$ cat config.mk
export PLATFORM = asap7
export DESIGN_NAME = imem_dmem_arbiter_flat
export DESIGN_NICKNAME = d
export VERILOG_FILES = /design/src/rtl/imem_dmem_arbiter_if.sv /design/src/rtl/imem_dmem_arbiter.sv /design/src/flat_wrapper.sv
export SDC_FILE = /design/constraint.sdc
export NUM_CORES = 1
export LEC_CHECK = 0
export BUFFER_PORTS_ARGS = -buffer_cell BUFx2_ASAP7_75t_R
export CAP_MARGIN = 20
export CORE_MARGIN = 1
export CORE_UTILIZATION = 48
export CORNER = BC
export DETAILED_ROUTE_END_ITERATION = 8
export GPL_TIMING_DRIVEN = 0
export PLACE_DENSITY_LB_ADDON = 0.12
export SYNTH_ARGS = -nofsm -noshare
export SYNTH_HDL_FRONTEND = slang
export SYNTH_SLANG_ARGS = --single-unit
$ cat constraint.sdc
# times in ps, capacitances in fF
create_clock -name clk -period 230 [get_ports clk]
set_input_delay 46 -clock clk [delete_from_list [all_inputs] [get_ports clk]]
set_output_delay 46 -clock clk [all_outputs]
set_load 2 [all_outputs]
$ cat src/rtl/imem_dmem_arbiter_if.sv
// Shared memory port bundle between the fetch unit, the load/store
// unit, the arbiter and the memory model.
interface imem_dmem_arbiter_if;
    logic        if_req;
    logic [31:0] if_addr;
    logic        if_ack;
    logic        if_err;
    logic [31:0] if_rdata;

    logic        ls_req;
    logic        ls_we;
    logic [3:0]  ls_be;
    logic [31:0] ls_addr;
    logic [31:0] ls_wdata;
    logic        ls_ack;
    logic        ls_err;
    logic [31:0] ls_rdata;

    logic        mem_req;
    logic        mem_we;
    logic [3:0]  mem_be;
    logic [31:0] mem_addr;
    logic [31:0] mem_wdata;
    logic [31:0] mem_rdata;
    logic        mem_ready;

    modport slave (
        input  if_req, if_addr,
        input  ls_req, ls_we, ls_be, ls_addr, ls_wdata,
        input  mem_rdata, mem_ready,
        output if_ack, if_err, if_rdata,
        output ls_ack, ls_err, ls_rdata,
        output mem_req, mem_we, mem_be, mem_addr, mem_wdata
    );

    modport master (
        output if_req, if_addr,
        output ls_req, ls_we, ls_be, ls_addr, ls_wdata,
        output mem_rdata, mem_ready,
        input  if_ack, if_err, if_rdata,
        input  ls_ack, ls_err, ls_rdata,
        input  mem_req, mem_we, mem_be, mem_addr, mem_wdata
    );
endinterface

$ cat src/rtl/imem_dmem_arbiter.sv
// Round-robin arbiter/sequencer sharing one memory port between
// instruction fetch and load/store, with alignment checks and timeout.
module imem_dmem_arbiter #(
    parameter int TIMEOUT = 16,
    parameter int CNT_W   = 8
) (
    input logic clk,
    input logic reset,
    imem_dmem_arbiter_if.slave bus
);
    typedef enum logic [1:0] {S_IDLE, S_BUSY, S_RESP} state_t;
    localparam logic [CNT_W-1:0] LP_TMO = CNT_W'(TIMEOUT);

    state_t           r_state;
    state_t           w_next;
    logic [CNT_W-1:0] r_cnt;
    logic             r_last_ls;
    logic             r_gnt_ls;
    logic             r_if_ack, r_if_err;
    logic             r_ls_ack, r_ls_err;
    logic [31:0]      r_if_rdata, r_ls_rdata;
    logic             r_mem_req, r_mem_we;
    logic [3:0]       r_mem_be;
    logic [31:0]      r_mem_addr, r_mem_wdata;

    logic             w_any, w_gnt_ls;
    logic             w_if_bad, w_ls_bad, w_bad;
    logic             w_tmo, w_fin, w_fin_ls, w_fin_err;
    logic [31:0]      w_fin_rdata;
    logic [31:2]      w_addr;

    always_comb begin
        w_any    = bus.if_req || bus.ls_req;
        // tie goes to whichever port was not served last
        w_gnt_ls = bus.ls_req && (!bus.if_req || !r_last_ls);
        w_addr   = w_gnt_ls ? bus.ls_addr[31:2] : bus.if_addr[31:2];
        w_if_bad = bus.if_addr[1:0] != 2'b00;
        case (bus.ls_be)
            4'b1111:          w_ls_bad = bus.ls_addr[1:0] != 2'b00;
            4'b0011, 4'b1100: w_ls_bad = bus.ls_addr[0];
            4'b0001, 4'b0010,
            4'b0100, 4'b1000: w_ls_bad = 1'b0;
            default:          w_ls_bad = 1'b1;
        endcase
        w_bad = w_gnt_ls ? w_ls_bad : w_if_bad;
        w_tmo = (TIMEOUT != 0) && (r_cnt + 1'b1 == LP_TMO);
    end

    always_comb begin
        w_next = r_state;
        unique case (r_state)
            S_IDLE:  if (w_any) w_next = w_bad ? S_RESP : S_BUSY;
            S_BUSY:  if (bus.mem_ready || w_tmo) w_next = S_RESP;
            S_RESP:  w_next = S_IDLE;
            default: w_next = S_IDLE;
        endcase
    end

    always_comb begin
        w_fin       = (w_next == S_RESP) && (r_state != S_RESP);
        w_fin_ls    = (r_state == S_IDLE) ? w_gnt_ls : r_gnt_ls;
        w_fin_err   = (r_state == S_IDLE) || !bus.mem_ready;
        w_fin_rdata = 32'h0;
        if (r_state == S_BUSY && bus.mem_ready && !r_mem_we)
            w_fin_rdata = bus.mem_rdata;
    end

    always_ff @(posedge clk or negedge reset) begin
        if (!reset) r_state <= S_IDLE;
        else        r_state <= w_next;
    end

    always_ff @(posedge clk or negedge reset) begin
        if (!reset) begin
            r_cnt       <= '0;
            r_last_ls   <= 1'b0;
            r_gnt_ls    <= 1'b0;
            r_if_ack    <= 1'b0;
            r_if_err    <= 1'b0;
            r_if_rdata  <= 32'h0;
            r_ls_ack    <= 1'b0;
            r_ls_err    <= 1'b0;
            r_ls_rdata  <= 32'h0;
            r_mem_req   <= 1'b0;
            r_mem_we    <= 1'b0;
            r_mem_be    <= 4'h0;
            r_mem_addr  <= 32'h0;
            r_mem_wdata <= 32'h0;
        end else begin
            r_if_ack <= 1'b0;
            r_ls_ack <= 1'b0;
            unique case (r_state)
                S_IDLE: if (w_any) begin
                    r_gnt_ls <= w_gnt_ls;
                    r_cnt    <= '0;
                    if (!w_bad) begin
                        r_mem_req   <= 1'b1;
                        r_mem_we    <= w_gnt_ls && bus.ls_we;
                        r_mem_be    <= w_gnt_ls ? bus.ls_be : 4'hF;
                        r_mem_addr  <= {w_addr, 2'b00};
                        r_mem_wdata <= w_gnt_ls ? bus.ls_wdata : 32'h0;
                    end
                end
                S_BUSY: begin
                    r_cnt <= r_cnt + 1'b1;
                    if (w_fin) begin
                        r_mem_req <= 1'b0;
                        r_mem_we  <= 1'b0;
                    end
                end
                S_RESP:  r_last_ls <= r_gnt_ls;
                default: ;
            endcase
            if (w_fin && w_fin_ls) begin
                r_ls_ack   <= 1'b1;
                r_ls_err   <= w_fin_err;
                r_ls_rdata <= w_fin_rdata;
            end else if (w_fin) begin
                r_if_ack   <= 1'b1;
                r_if_err   <= w_fin_err;
                r_if_rdata <= w_fin_rdata;
            end
        end
    end

    assign bus.if_ack    = r_if_ack;
    assign bus.if_err    = r_if_err;
    assign bus.if_rdata  = r_if_rdata;
    assign bus.ls_ack    = r_ls_ack;
    assign bus.ls_err    = r_ls_err;
    assign bus.ls_rdata  = r_ls_rdata;
    assign bus.mem_req   = r_mem_req;
    assign bus.mem_we    = r_mem_we;
    assign bus.mem_be    = r_mem_be;
    assign bus.mem_addr  = r_mem_addr;
    assign bus.mem_wdata = r_mem_wdata;
endmodule

$ cat src/flat_wrapper.sv
// flat-port wrapper written by rule: the top's interface ports become plain ports
module imem_dmem_arbiter_flat 
#(
    parameter int TIMEOUT = 16,
    parameter int CNT_W   = 8
)
  (clk, reset, bus_if_req, bus_if_addr, bus_ls_req, bus_ls_we, bus_ls_be, bus_ls_addr, bus_ls_wdata, bus_mem_rdata, bus_mem_ready, bus_if_ack, bus_if_err, bus_if_rdata, bus_ls_ack, bus_ls_err, bus_ls_rdata, bus_mem_req, bus_mem_we, bus_mem_be, bus_mem_addr, bus_mem_wdata);
  imem_dmem_arbiter_if bus_i ();
  input logic clk;
  input logic reset;
  input wire logic [$bits(bus_i.if_req)-1:0] bus_if_req;
  input wire logic [$bits(bus_i.if_addr)-1:0] bus_if_addr;
  input wire logic [$bits(bus_i.ls_req)-1:0] bus_ls_req;
  input wire logic [$bits(bus_i.ls_we)-1:0] bus_ls_we;
  input wire logic [$bits(bus_i.ls_be)-1:0] bus_ls_be;
  input wire logic [$bits(bus_i.ls_addr)-1:0] bus_ls_addr;
  input wire logic [$bits(bus_i.ls_wdata)-1:0] bus_ls_wdata;
  input wire logic [$bits(bus_i.mem_rdata)-1:0] bus_mem_rdata;
  input wire logic [$bits(bus_i.mem_ready)-1:0] bus_mem_ready;
  output wire logic [$bits(bus_i.if_ack)-1:0] bus_if_ack;
  output wire logic [$bits(bus_i.if_err)-1:0] bus_if_err;
  output wire logic [$bits(bus_i.if_rdata)-1:0] bus_if_rdata;
  output wire logic [$bits(bus_i.ls_ack)-1:0] bus_ls_ack;
  output wire logic [$bits(bus_i.ls_err)-1:0] bus_ls_err;
  output wire logic [$bits(bus_i.ls_rdata)-1:0] bus_ls_rdata;
  output wire logic [$bits(bus_i.mem_req)-1:0] bus_mem_req;
  output wire logic [$bits(bus_i.mem_we)-1:0] bus_mem_we;
  output wire logic [$bits(bus_i.mem_be)-1:0] bus_mem_be;
  output wire logic [$bits(bus_i.mem_addr)-1:0] bus_mem_addr;
  output wire logic [$bits(bus_i.mem_wdata)-1:0] bus_mem_wdata;
  assign bus_i.if_req = bus_if_req;
  assign bus_i.if_addr = bus_if_addr;
  assign bus_i.ls_req = bus_ls_req;
  assign bus_i.ls_we = bus_ls_we;
  assign bus_i.ls_be = bus_ls_be;
  assign bus_i.ls_addr = bus_ls_addr;
  assign bus_i.ls_wdata = bus_ls_wdata;
  assign bus_i.mem_rdata = bus_mem_rdata;
  assign bus_i.mem_ready = bus_mem_ready;
  assign bus_if_ack = bus_i.if_ack;
  assign bus_if_err = bus_i.if_err;
  assign bus_if_rdata = bus_i.if_rdata;
  assign bus_ls_ack = bus_i.ls_ack;
  assign bus_ls_err = bus_i.ls_err;
  assign bus_ls_rdata = bus_i.ls_rdata;
  assign bus_mem_req = bus_i.mem_req;
  assign bus_mem_we = bus_i.mem_we;
  assign bus_mem_be = bus_i.mem_be;
  assign bus_mem_addr = bus_i.mem_addr;
  assign bus_mem_wdata = bus_i.mem_wdata;
  imem_dmem_arbiter #(.TIMEOUT(TIMEOUT), .CNT_W(CNT_W)) u_core (.clk(clk), .reset(reset), .bus(bus_i));
endmodule
==> flow_metrics.py, run 1 <==
metrics = {
    "cells_and_area": {
        "design_area_um2": 149.2,
        "fin_util": 0.6670,
        "fill_cells": 1315,
        "fin_nets": 1426,
        "fin_cells": 1410,
        "drive_gt1_frac": 0.4408,
        "syn_to_final_growth_pct": 36.01,
        "multi_input_area_um2": 41.07,
        "final_common_cell": "BUFx2",
        "diodes": 0,
        "final_cell_mix": "355 x BUFx2, 179 x INVx1, 148 x DFFASRHQNx1, 148 x TIEHIx1, 98 x AND2x2",
        "regArea_um2": 56.10,
    },
    "synthesis": {
        "synth_comb_area_leader": "compound AO/OA/AOI/OAI gates",
        "synth_area_per_cell_um2": 0.1378,
        "synth_ff_type": "DFFASRHQNx1",
        "synthArstFlopShare": 1.000,
        "synthAdderAreaFrac": 0,
        "synthSimpleGateAreaFrac": 0.1718,
        "synthCells": 796,
        "synth-compound-area-share": 0.2008,
        "synth_area_um2": 109.7,
        "ys_types": 31,
        "yosysWarnings": 1,
        "ys_seq_area_frac": 0.5114,
        "ys_ff_latch": 148,
        "synthXorXnorAreaFrac": 0,
    },
    "place": {
        "dpl.hpwl_um": 1995,
        "place.gp.congestion": 0.5577,
        "dpl-instance-area_um2": 140.3,
        "dp_cells": 1330,
        "post-place-ws_ps": -13.79,
        "port_buffers": 273,
    },
    "worst_setup_path": {
        "critPathMaxFanout": 10,
        "worstPathArrival_ps": 279,
        "required_ps": 285,
        "cp_common_cell": "BUFx6f",
        "path_cells": "BUFx6f > OR4x2 > OA31x2 > NOR2x2 > NAND2x2 > BUFx6f > AND2x2 > AO32x1",
        "critPathSlowestCell": "DFFASRHQNx1",
        "endpoint_kind": "register",
        "crit_cells": 8,
        "cpPeakStageDelay_ps": 42,
        "reg2reg_depth": 8,
        "worstSetupPathType": "reg -> reg",
        "path_buf_inv": 2,
        "worstSetupStartpointType": "register",
        "cp_top_family": "simple AND/OR/NAND/NOR gates",
    },
    "global_route": {
        "grt_pass1_wl_um": 4167,
        "grt_max_degree": 42,
        "grtUsageTotal": 0.1071,
        "gr-total-overflow": 0,
        "first_global_vias": 8479,
    },
    "floorplan": {
        "coreArea_um2": 223.7,
        "ios": 276,
        "die_y_um": 17.12,
        "die-area_um2": 293.0,
        "die_x_um": 17.12,
        "rows": 55,
        "initial_core_util": 0.4904,
    },
    "cts": {
        "clkLatencyLatePin_ps": 61,
        "path_clk_slew_ps": 14,
        "cts_made_buffers": 17,
        "cts_tree": "done",
        "clk_path_buf_depth": 2,
        "root_buffer": "BUFx4",
        "cts_sinks": 148,
        "cts_max_level": 4,
    },
    "outcome": {
        "status": "finished clean",
    },
    "power": {
        "leakage_nw": 77.13,
        "peakVddDrop_mv": 9.212,
        "power.total_mw": 4.473,
        "power_density_nw_per_um2": 29970,
    },
    "routing": {
        "dr.pass1.iters": 4,
        "drt-total-wl_um": 2600,
        "drtIter0Drc": 148,
        "wire_per_inst_um": 1.844,
        "detail-route-antenna-nets": 0,
        "num_vias": 8957,
        "viasPerCell": 6.352,
        "drc_errors": 0,
    },
    "flow_run": {
        "max_cap_viol_count": 0,
    },
    "sta": {
        "finalHoldViolations": 0,
        "fin_crit_ps": 223.7,
        "fin_crit_sh": 0.9728,
        "setup_ws_ps": 6.256,
        "setup_viol": 0,
        "finalMaxSlewViolations": 0,
        "worstMarginPinSlew_ps": 116.7,
        "holdWs_ps": 1.867,
        "slew_headroom": 0.6352,
        "fmax_ghz": 4.469,
        "tns_ps": 0,
        "fin_worst_skew_ps": 3.115,
    },
    "min_path": {
        "min_path_type": "in -> reg",
        "min_path_cells": 4,
    },
}
## tightest hold or removal path: cells and delay by family
kind	cells	cell delay, ps
AOI/OAI and AO/OA	1	5
buffers and inverters	2	15
and+or+nand+nor	1	10
## report_power, final
group / internal, mW / total, mW / switching (mW)
logic: 1.01 / 2.09 / 1.08
clock network: 0.510 / 0.906 / 0.397
registers: 1.32 / 1.48 / 0.157
## Yosys cell counts, drive strengths merged (3+ instances only)
cell / count / area, um^2
AND2: 103 / 9.244
NOR2: 10 / 1.050
OR3: 72 / 6.299
OR2: 3 / 0.2624
INV: 180 / 7.888
OAI21: 41 / 4.782
NAND2: 11 / 1.079
AO21: 45 / 3.937
BUF: 55 / 4.753
AND3: 5 / 0.4374
AO32: 65 / 7.582
OA21: 45 / 4.593
DFFASRHQN: 148 / 56.10
## state kept, by name, summed over array words and instances (netlist names), 2 cells and up
signal                cells
u_core.r_cnt              8
u_core.r_state            2
u_core.bus.mem_addr      30
u_core.bus.if_rdata      32
u_core.bus.mem_be         4
u_core.bus.mem_wdata     32
u_core.bus.ls_rdata      32
## cell families (layout without fill, tap and decap cells)
| group | after synthesis | after routing |
|---|---|---|
| compound gates | 203 | 203 |
| other cells | 2 | 150 |
| flops | 148 | 148 |
| simple gates | 208 | 208 |
| buf+inv | 235 | 591 |
## metal layers
metal,wire length (um),track usage
M7,0,0
M6,0,0
M5,126,0.03961
M4,348,0.05102
M3,1217,0.2036
M2,907,0.2363
## timing repair
item,in CTS,in global routing
endpoints found under the hold margin,78,10
setup buffers,3,4
hold buffers,33,9
gates resized for setup,1,7
pin swaps,0,2
endpoints found under the setup margin,74,64
## path summary, 6_finish.rpt
path                                          start                       end  slack [ps]
min reg2reg                u_core.bus.mem_wdata[13]  u_core.bus.mem_wdata[13]          38
max reg2reg                         u_core.r_cnt[0]   u_core.bus.if_rdata[20]           6
min                                bus_ls_wdata[29]  u_core.bus.mem_wdata[29]           2
min in group asynchronous                     reset   u_core.bus.mem_addr[17]           9
max                                 u_core.r_cnt[0]   u_core.bus.if_rdata[20]           6
max in group asynchronous                     reset    u_core.bus.if_rdata[5]         109
## cell type report
cell class | count | share of cell area
Buffer | 55 | 0.03302
Timing Repair Buffer | 325 | 0.1645
Inverter | 180 | 0.05286
Sequential cell | 148 | 0.3760
Tie cell | 150 | 0.04397
Clock inverter | 10 | 0.005960
Tap cell | 110 | 0.02149
Clock buffer | 21 | 0.02697
Multi-Input combinational cell | 411 | 0.2752
Power figures use the tool's default switching activity.
==> run 2: changes to the inputs <==
--- a/config.mk
+++ b/config.mk
@@ -11,8 +11,8 @@
 export CORE_UTILIZATION = 48
 export CORNER = BC
 export DETAILED_ROUTE_END_ITERATION = 8
-export GPL_TIMING_DRIVEN = 0
 export PLACE_DENSITY_LB_ADDON = 0.12
+export REMOVE_ABC_BUFFERS = 1
 export SYNTH_ARGS = -nofsm -noshare
 export SYNTH_HDL_FRONTEND = slang
 export SYNTH_SLANG_ARGS = --single-unit
==> run 2 against run 1 <==
Sequential power about the same. Non-clock buffer count is 21 lower. Worst hold slack better by 0.11 ps. Combinational power decreased by 2%. Critical path type unchanged. Sequential share of layout area is 0.45 points higher.
==> flow_metrics.py, run 2 (synthesized netlist as in run 1, its figures left out) <==
metrics = {
    "outcome": {
        "status": "finished clean",
    },
    "global_route": {
        "grtUsageTotal": 0.1090,
        "grt_pass1_wl_um": 4184,
        "grt_max_degree": 65,
        "first_global_vias": 8315,
        "gr-total-overflow": 0,
    },
    "routing": {
        "m3_length_um": 1193,
        "m2_length_um": 935,
        "dr.pass1.iters": 4,
        "num_vias": 9033,
        "drtIter0Drc": 213,
        "detail-route-antenna-nets": 0,
        "drt-total-wl_um": 2649,
        "drc_errors": 0,
        "wire_per_inst_um": 1.906,
        "viasPerCell": 6.499,
        "wl_m4_um": 383,
    },
    "worst_setup_path": {
        "worstPathArrival_ps": 270,
        "critPathMaxFanout": 32,
        "worstSetupStartpointType": "register",
        "worstSetupPathType": "reg -> reg",
        "endpoint_kind": "register",
        "path_buf_inv": 4,
        "required_ps": 276,
        "cp_top_family": "buffers and inverters",
        "reg2reg_depth": 7,
        "critPathSlowestCell": "DFFASRHQNx1",
        "path_cells": "INVx2 > OR3x1 > BUFx4 > NOR2x2 > BUFx6f > BUFx3 > OAI21x1",
        "crit_cells": 7,
        "cpPeakStageDelay_ps": 46,
    },
    "cells_and_area": {
        "drive_gt1_frac": 0.4313,
        "final_common_cell": "BUFx2",
        "diodes": 0,
        "syn_to_final_growth_pct": 34.39,
        "multi_input_area_um2": 40.88,
        "fin_cells": 1390,
        "fin_nets": 1405,
        "final_cell_mix": "318 x BUFx2, 179 x INVx1, 148 x DFFASRHQNx1, 148 x TIEHIx1, 99 x AND2x2",
        "regArea_um2": 56.10,
        "fill_cells": 1302,
    },
    "min_path": {
        "min_path_cells": 4,
        "min_path_type": "in -> reg",
    },
    "cts": {
        "cts_tree": "done",
        "cts_made_buffers": 17,
        "cts_sinks": 148,
        "path_clk_slew_ps": 12,
        "clk_path_buf_depth": 2,
        "clkLatencyLatePin_ps": 62,
        "root_buffer": "BUFx4",
        "cts_max_level": 4,
    },
    "sta": {
        "tns_ps": 0,
        "slew_headroom": 0.5110,
        "setup_viol": 0,
        "fin_crit_ps": 223.7,
        "rsz0062_at_grt": "false",
        "worstMarginPinSlew_ps": 156.5,
        "fin_crit_sh": 0.9725,
        "holdWs_ps": 1.981,
        "finalMaxSlewViolations": 0,
        "fin_worst_skew_ps": 3.777,
        "fmax_ghz": 4.471,
        "finalHoldViolations": 0,
    },
    "power": {
        "leakage_nw": 75.56,
        "peakVddDrop_mv": 11.21,
        "power.total_mw": 4.430,
        "power_density_nw_per_um2": 30040,
    },
    "floorplan": {
        "ios": 276,
        "die_y_um": 17.12,
        "coreArea_um2": 223.7,
        "rows": 55,
        "die_x_um": 17.12,
        "initial_core_util": 0.4904,
        "die-area_um2": 293.0,
    },
    "place": {
        "port_buffers": 273,
        "dp_cells": 1314,
        "place.gp.congestion": 0.5568,
        "dpl.hpwl_um": 1943,
    },
    "flow_run": {
        "max_cap_viol_count": 0,
    },
}
==> run 2: layout make-up <==
class,count,share of cell area
timing repair buffer,359,0.1898
clock inverter,11,0.006131
multi-input combinational,411,0.2773
clock buffer,21,0.02660
tie,150,0.04450
sequential,148,0.3805
inverter,180,0.05350
tap,110,0.02175
==> run 2: repair_timing <==
action / in CTS / in global routing
hold endpoints to repair: 75 / 8
hold buffers: 40 / 4
resized for setup: 0 / 1
setup buffers: 0 / 0
setup endpoints to repair: 0 / 2
==> run 2: metal layers <==
| layer | track usage | vias up | share of wire |
|---|---|---|---|
| M3 | 0.1964 | 734 | 0.45 |
| M7 | 0 | - | 0 |
| M1 | - | 3379 | - |
| M4 | 0.05443 | 150 | 0.14 |
| M5 | 0.04084 | 0 | 0.052 |
| M6 | 0 | 0 | 0 |
| M2 | 0.2510 | 4770 | 0.35 |
==> run 2: worst min-delay path, stage by stage <==
cell and delay [ps]:
BUFx2 10, INVx1 4, OR3x1 10, OAI21x1 5
==> run 2: worst paths after layout <==
check	end	startpoint	slack (ps)
min in group asynchronous	u_core.bus.if_rdata[31]	reset	10
setup reg to reg	u_core.bus.mem_wdata[1]	u_core.r_state[0]	6
setup / recovery	u_core.bus.mem_wdata[1]	u_core.r_state[0]	6
hold reg to reg	u_core.bus.mem_wdata[24]	u_core.bus.mem_wdata[24]	38
hold / removal	u_core.bus.mem_wdata[9]	bus_ls_wdata[9]	2
max in group asynchronous	u_core.bus.mem_addr[9]	reset	122
==> run 2: stage by stage <==
step / utilization / setup WS [ps] / cell area (um^2)
final: 0.6590 / 6.324 / 147.4
after global routing: 0.6590 / 0.6235 / 147.4
after CTS: 0.6577 / 4.371 / 147.1
after detailed placement: 0.6231 / -4.877 / 139.4
after global placement: 0.6231 / -4.288 / 139.4
after floorplan: - / -162.5 / 111.4
==> run 2: power by group <==
part / internal, mW / switching (mW) / total, mW
sequential: 1.32 / 0.157 / 1.48
clock: 0.496 / 0.401 / 0.897
combinational: 0.986 / 1.07 / 2.05
total: 2.80 / 1.63 / 4.43
==> run 3: changes to the inputs <==
--- a/config.mk
+++ b/config.mk
@@ -5,12 +5,12 @@
 export SDC_FILE = /design/constraint.sdc
 export NUM_CORES = 1
 export LEC_CHECK = 0
-export BUFFER_PORTS_ARGS = -buffer_cell BUFx2_ASAP7_75t_R
 export CAP_MARGIN = 20
-export CORE_MARGIN = 1
-export CORE_UTILIZATION = 48
+export CORE_MARGIN = 2
+export CORE_UTILIZATION = 55
 export CORNER = BC
 export DETAILED_ROUTE_END_ITERATION = 8
+export DONT_BUFFER_PORTS = 1
 export PLACE_DENSITY_LB_ADDON = 0.12
 export REMOVE_ABC_BUFFERS = 1
 export SYNTH_ARGS = -nofsm -noshare
==> run 3 against run 2 <==
Worst hold slack worse by 0.17 ps. Global-route usage down 0.56 points. Total power down 6.9%. Non-clock buffer count down 182. Critical path type unchanged. Critical endpoint is now u_core.bus.ls_rdata[30]. Largest power group unchanged.
==> flow_metrics.py, run 3 (synthesized netlist as in run 1, its figures left out) <==
metrics = {
    "cells_and_area": {
        "final_cell_mix": "179 x INVx1, 148 x DFFASRHQNx1, 148 x TIEHIx1, 144 x BUFx2, 99 x AND2x2",
        "diodes": 0,
        "final_common_cell": "INVx1",
        "fin_util": 0.6907,
        "drive_gt1_frac": 0.3373,
        "design_area_um2": 133.5,
        "fin_nets": 1223,
        "syn_to_final_growth_pct": 21.71,
        "fin_cells": 1199,
    },
    "sta": {
        "worstMarginPinSlew_ps": 289.1,
        "finalHoldViolations": 0,
        "slew_headroom": 0.09661,
        "finalMaxSlewViolations": 0,
        "setup_ws_ps": 1.085,
        "fin_crit_sh": 0.9953,
        "fin_crit_ps": 228.9,
        "fmax_ghz": 4.368,
        "fin_worst_skew_ps": 3.949,
        "setup_viol": 0,
        "holdWs_ps": 1.813,
        "rsz0062_at_grt": "false",
    },
    "floorplan": {
        "coreArea_um2": 193.3,
        "die_y_um": 18.12,
        "ios": 276,
        "die_x_um": 18.12,
        "initial_core_util": 0.5675,
        "die-area_um2": 328.4,
        "rows": 51,
    },
    "cts": {
        "cts_tree": "done",
        "clk_path_buf_depth": 2,
        "path_clk_slew_ps": 13,
        "cts_made_buffers": 17,
        "cts_sinks": 148,
        "root_buffer": "BUFx4",
        "cts_max_level": 4,
        "clkLatencyLatePin_ps": 61,
    },
    "worst_setup_path": {
        "path_buf_inv": 2,
        "worstSetupStartpointType": "register",
        "worstPathArrival_ps": 275,
        "endpoint_kind": "register",
        "worstSetupPathType": "reg -> reg",
        "path_cells": "NAND2x1 > OA31x2 > NOR2x2 > NAND2x2 > BUFx10 > AND2x2 > AO32x1 > BUFx2",
        "cpPeakStageDelay_ps": 51,
        "critPathMaxFanout": 33,
        "required_ps": 276,
        "critPathSlowestCell": "DFFASRHQNx1",
        "cp_top_family": "simple AND/OR/NAND/NOR gates",
    },
    "power": {
        "power_density_nw_per_um2": 30890,
        "leakage_nw": 65.67,
        "peakVddDrop_mv": 10.23,
    },
    "min_path": {
        "min_path_type": "in -> async",
    },
    "global_route": {
        "grt_pass1_wl_um": 4293,
        "gr-total-overflow": 0,
        "grtUsageTotal": 0.1034,
        "grt_max_degree": 149,
        "first_global_vias": 7773,
    },
    "routing": {
        "dr.pass1.iters": 4,
        "drt-total-wl_um": 2894,
        "drtIter0Drc": 253,
        "wire_per_inst_um": 2.414,
        "num_vias": 8478,
        "drc_errors": 0,
        "viasPerCell": 7.071,
        "detail-route-antenna-nets": 0,
    },
    "place": {
        "dpl-instance-area_um2": 117.8,
        "dpl.hpwl_um": 2061,
        "place.gp.congestion": 0.5920,
        "dp_cells": 1021,
        "port_buffers": 0,
        "post-place-ws_ps": 12.89,
    },
    "outcome": {
        "status": "finished clean",
    },
    "flow_run": {
        "max_cap_viol_count": 0,
    },
}
[run 3: cell types whose count changed in the layout (fill, tap and decap cells not counted), sizes merged]
cell / previous run / this run
INV: 191 / 190
BUF: 380 / 198
[run 3: worst paths after layout]
path	start	end	slack (ps)	cells past startpoint
setup / recovery	u_core.r_cnt[5]	u_core.bus.ls_rdata[30]	1	8
setup reg to reg	u_core.r_cnt[5]	u_core.bus.ls_rdata[30]	1	8
max in group asynchronous	reset	u_core.bus.mem_wdata[26]	134	2
hold / removal	reset	u_core.bus.if_rdata[15]	2	2
min in group clk	bus_ls_wdata[31]	u_core.bus.mem_wdata[31]	3	4
hold reg to reg	u_core.bus.mem_wdata[2]	u_core.bus.mem_wdata[2]	38	1
[run 3: repair_timing]
action	4_1_cts	5_1_grt
hold buffers	126	17
hold endpoints to repair	246	33
setup buffers	0	4
endpoints found under the setup margin	0	32
[run 3: metal layers]
layer / global-route usage / vias to the layer above / wire, um
M1: - / 3014 / -
M2: 0.2006 / 4448 / 836
M3: 0.1946 / 850 / 1281
M4: 0.07725 / 162 / 576
M5: 0.04128 / 4 / 199
M6: 0 / 0 / 0
M7: 0 / - / 0
[run 3: cell type report]
type                            instances  area [um^2]
Fill cell                             959        59.79
Sequential cell                       148        56.10
Multi-Input combinational cell        411        40.90
Timing Repair Buffer                  177        14.32
Inverter                              180        7.888
Tie cell                              150        6.561
Clock buffer                           21        3.922
Tap cell                              102        2.974
Clock inverter                         10       0.8748
[run 3: stage by stage]
| stage | TNS [ps] | total power [mW] |
|---|---|---|
| finish | 0 | 4.125 |
| global route | 0 | 4.262 |
| CTS | 0 | 4.126 |
| detailed placement | 0 | 3.111 |
| global placement | 0 | 3.085 |
| floorplan | -19130 | 2.790 |
[run 3: where the power goes]
part	total [mW]	switching [mW]	leakage, nW	internal (mW)
clock network	0.893	0.398	4.33	0.495
logic	1.75	1.02	45.4	0.734
registers	1.48	0.159	16.0	1.32
total	4.13	1.57	65.7	2.55
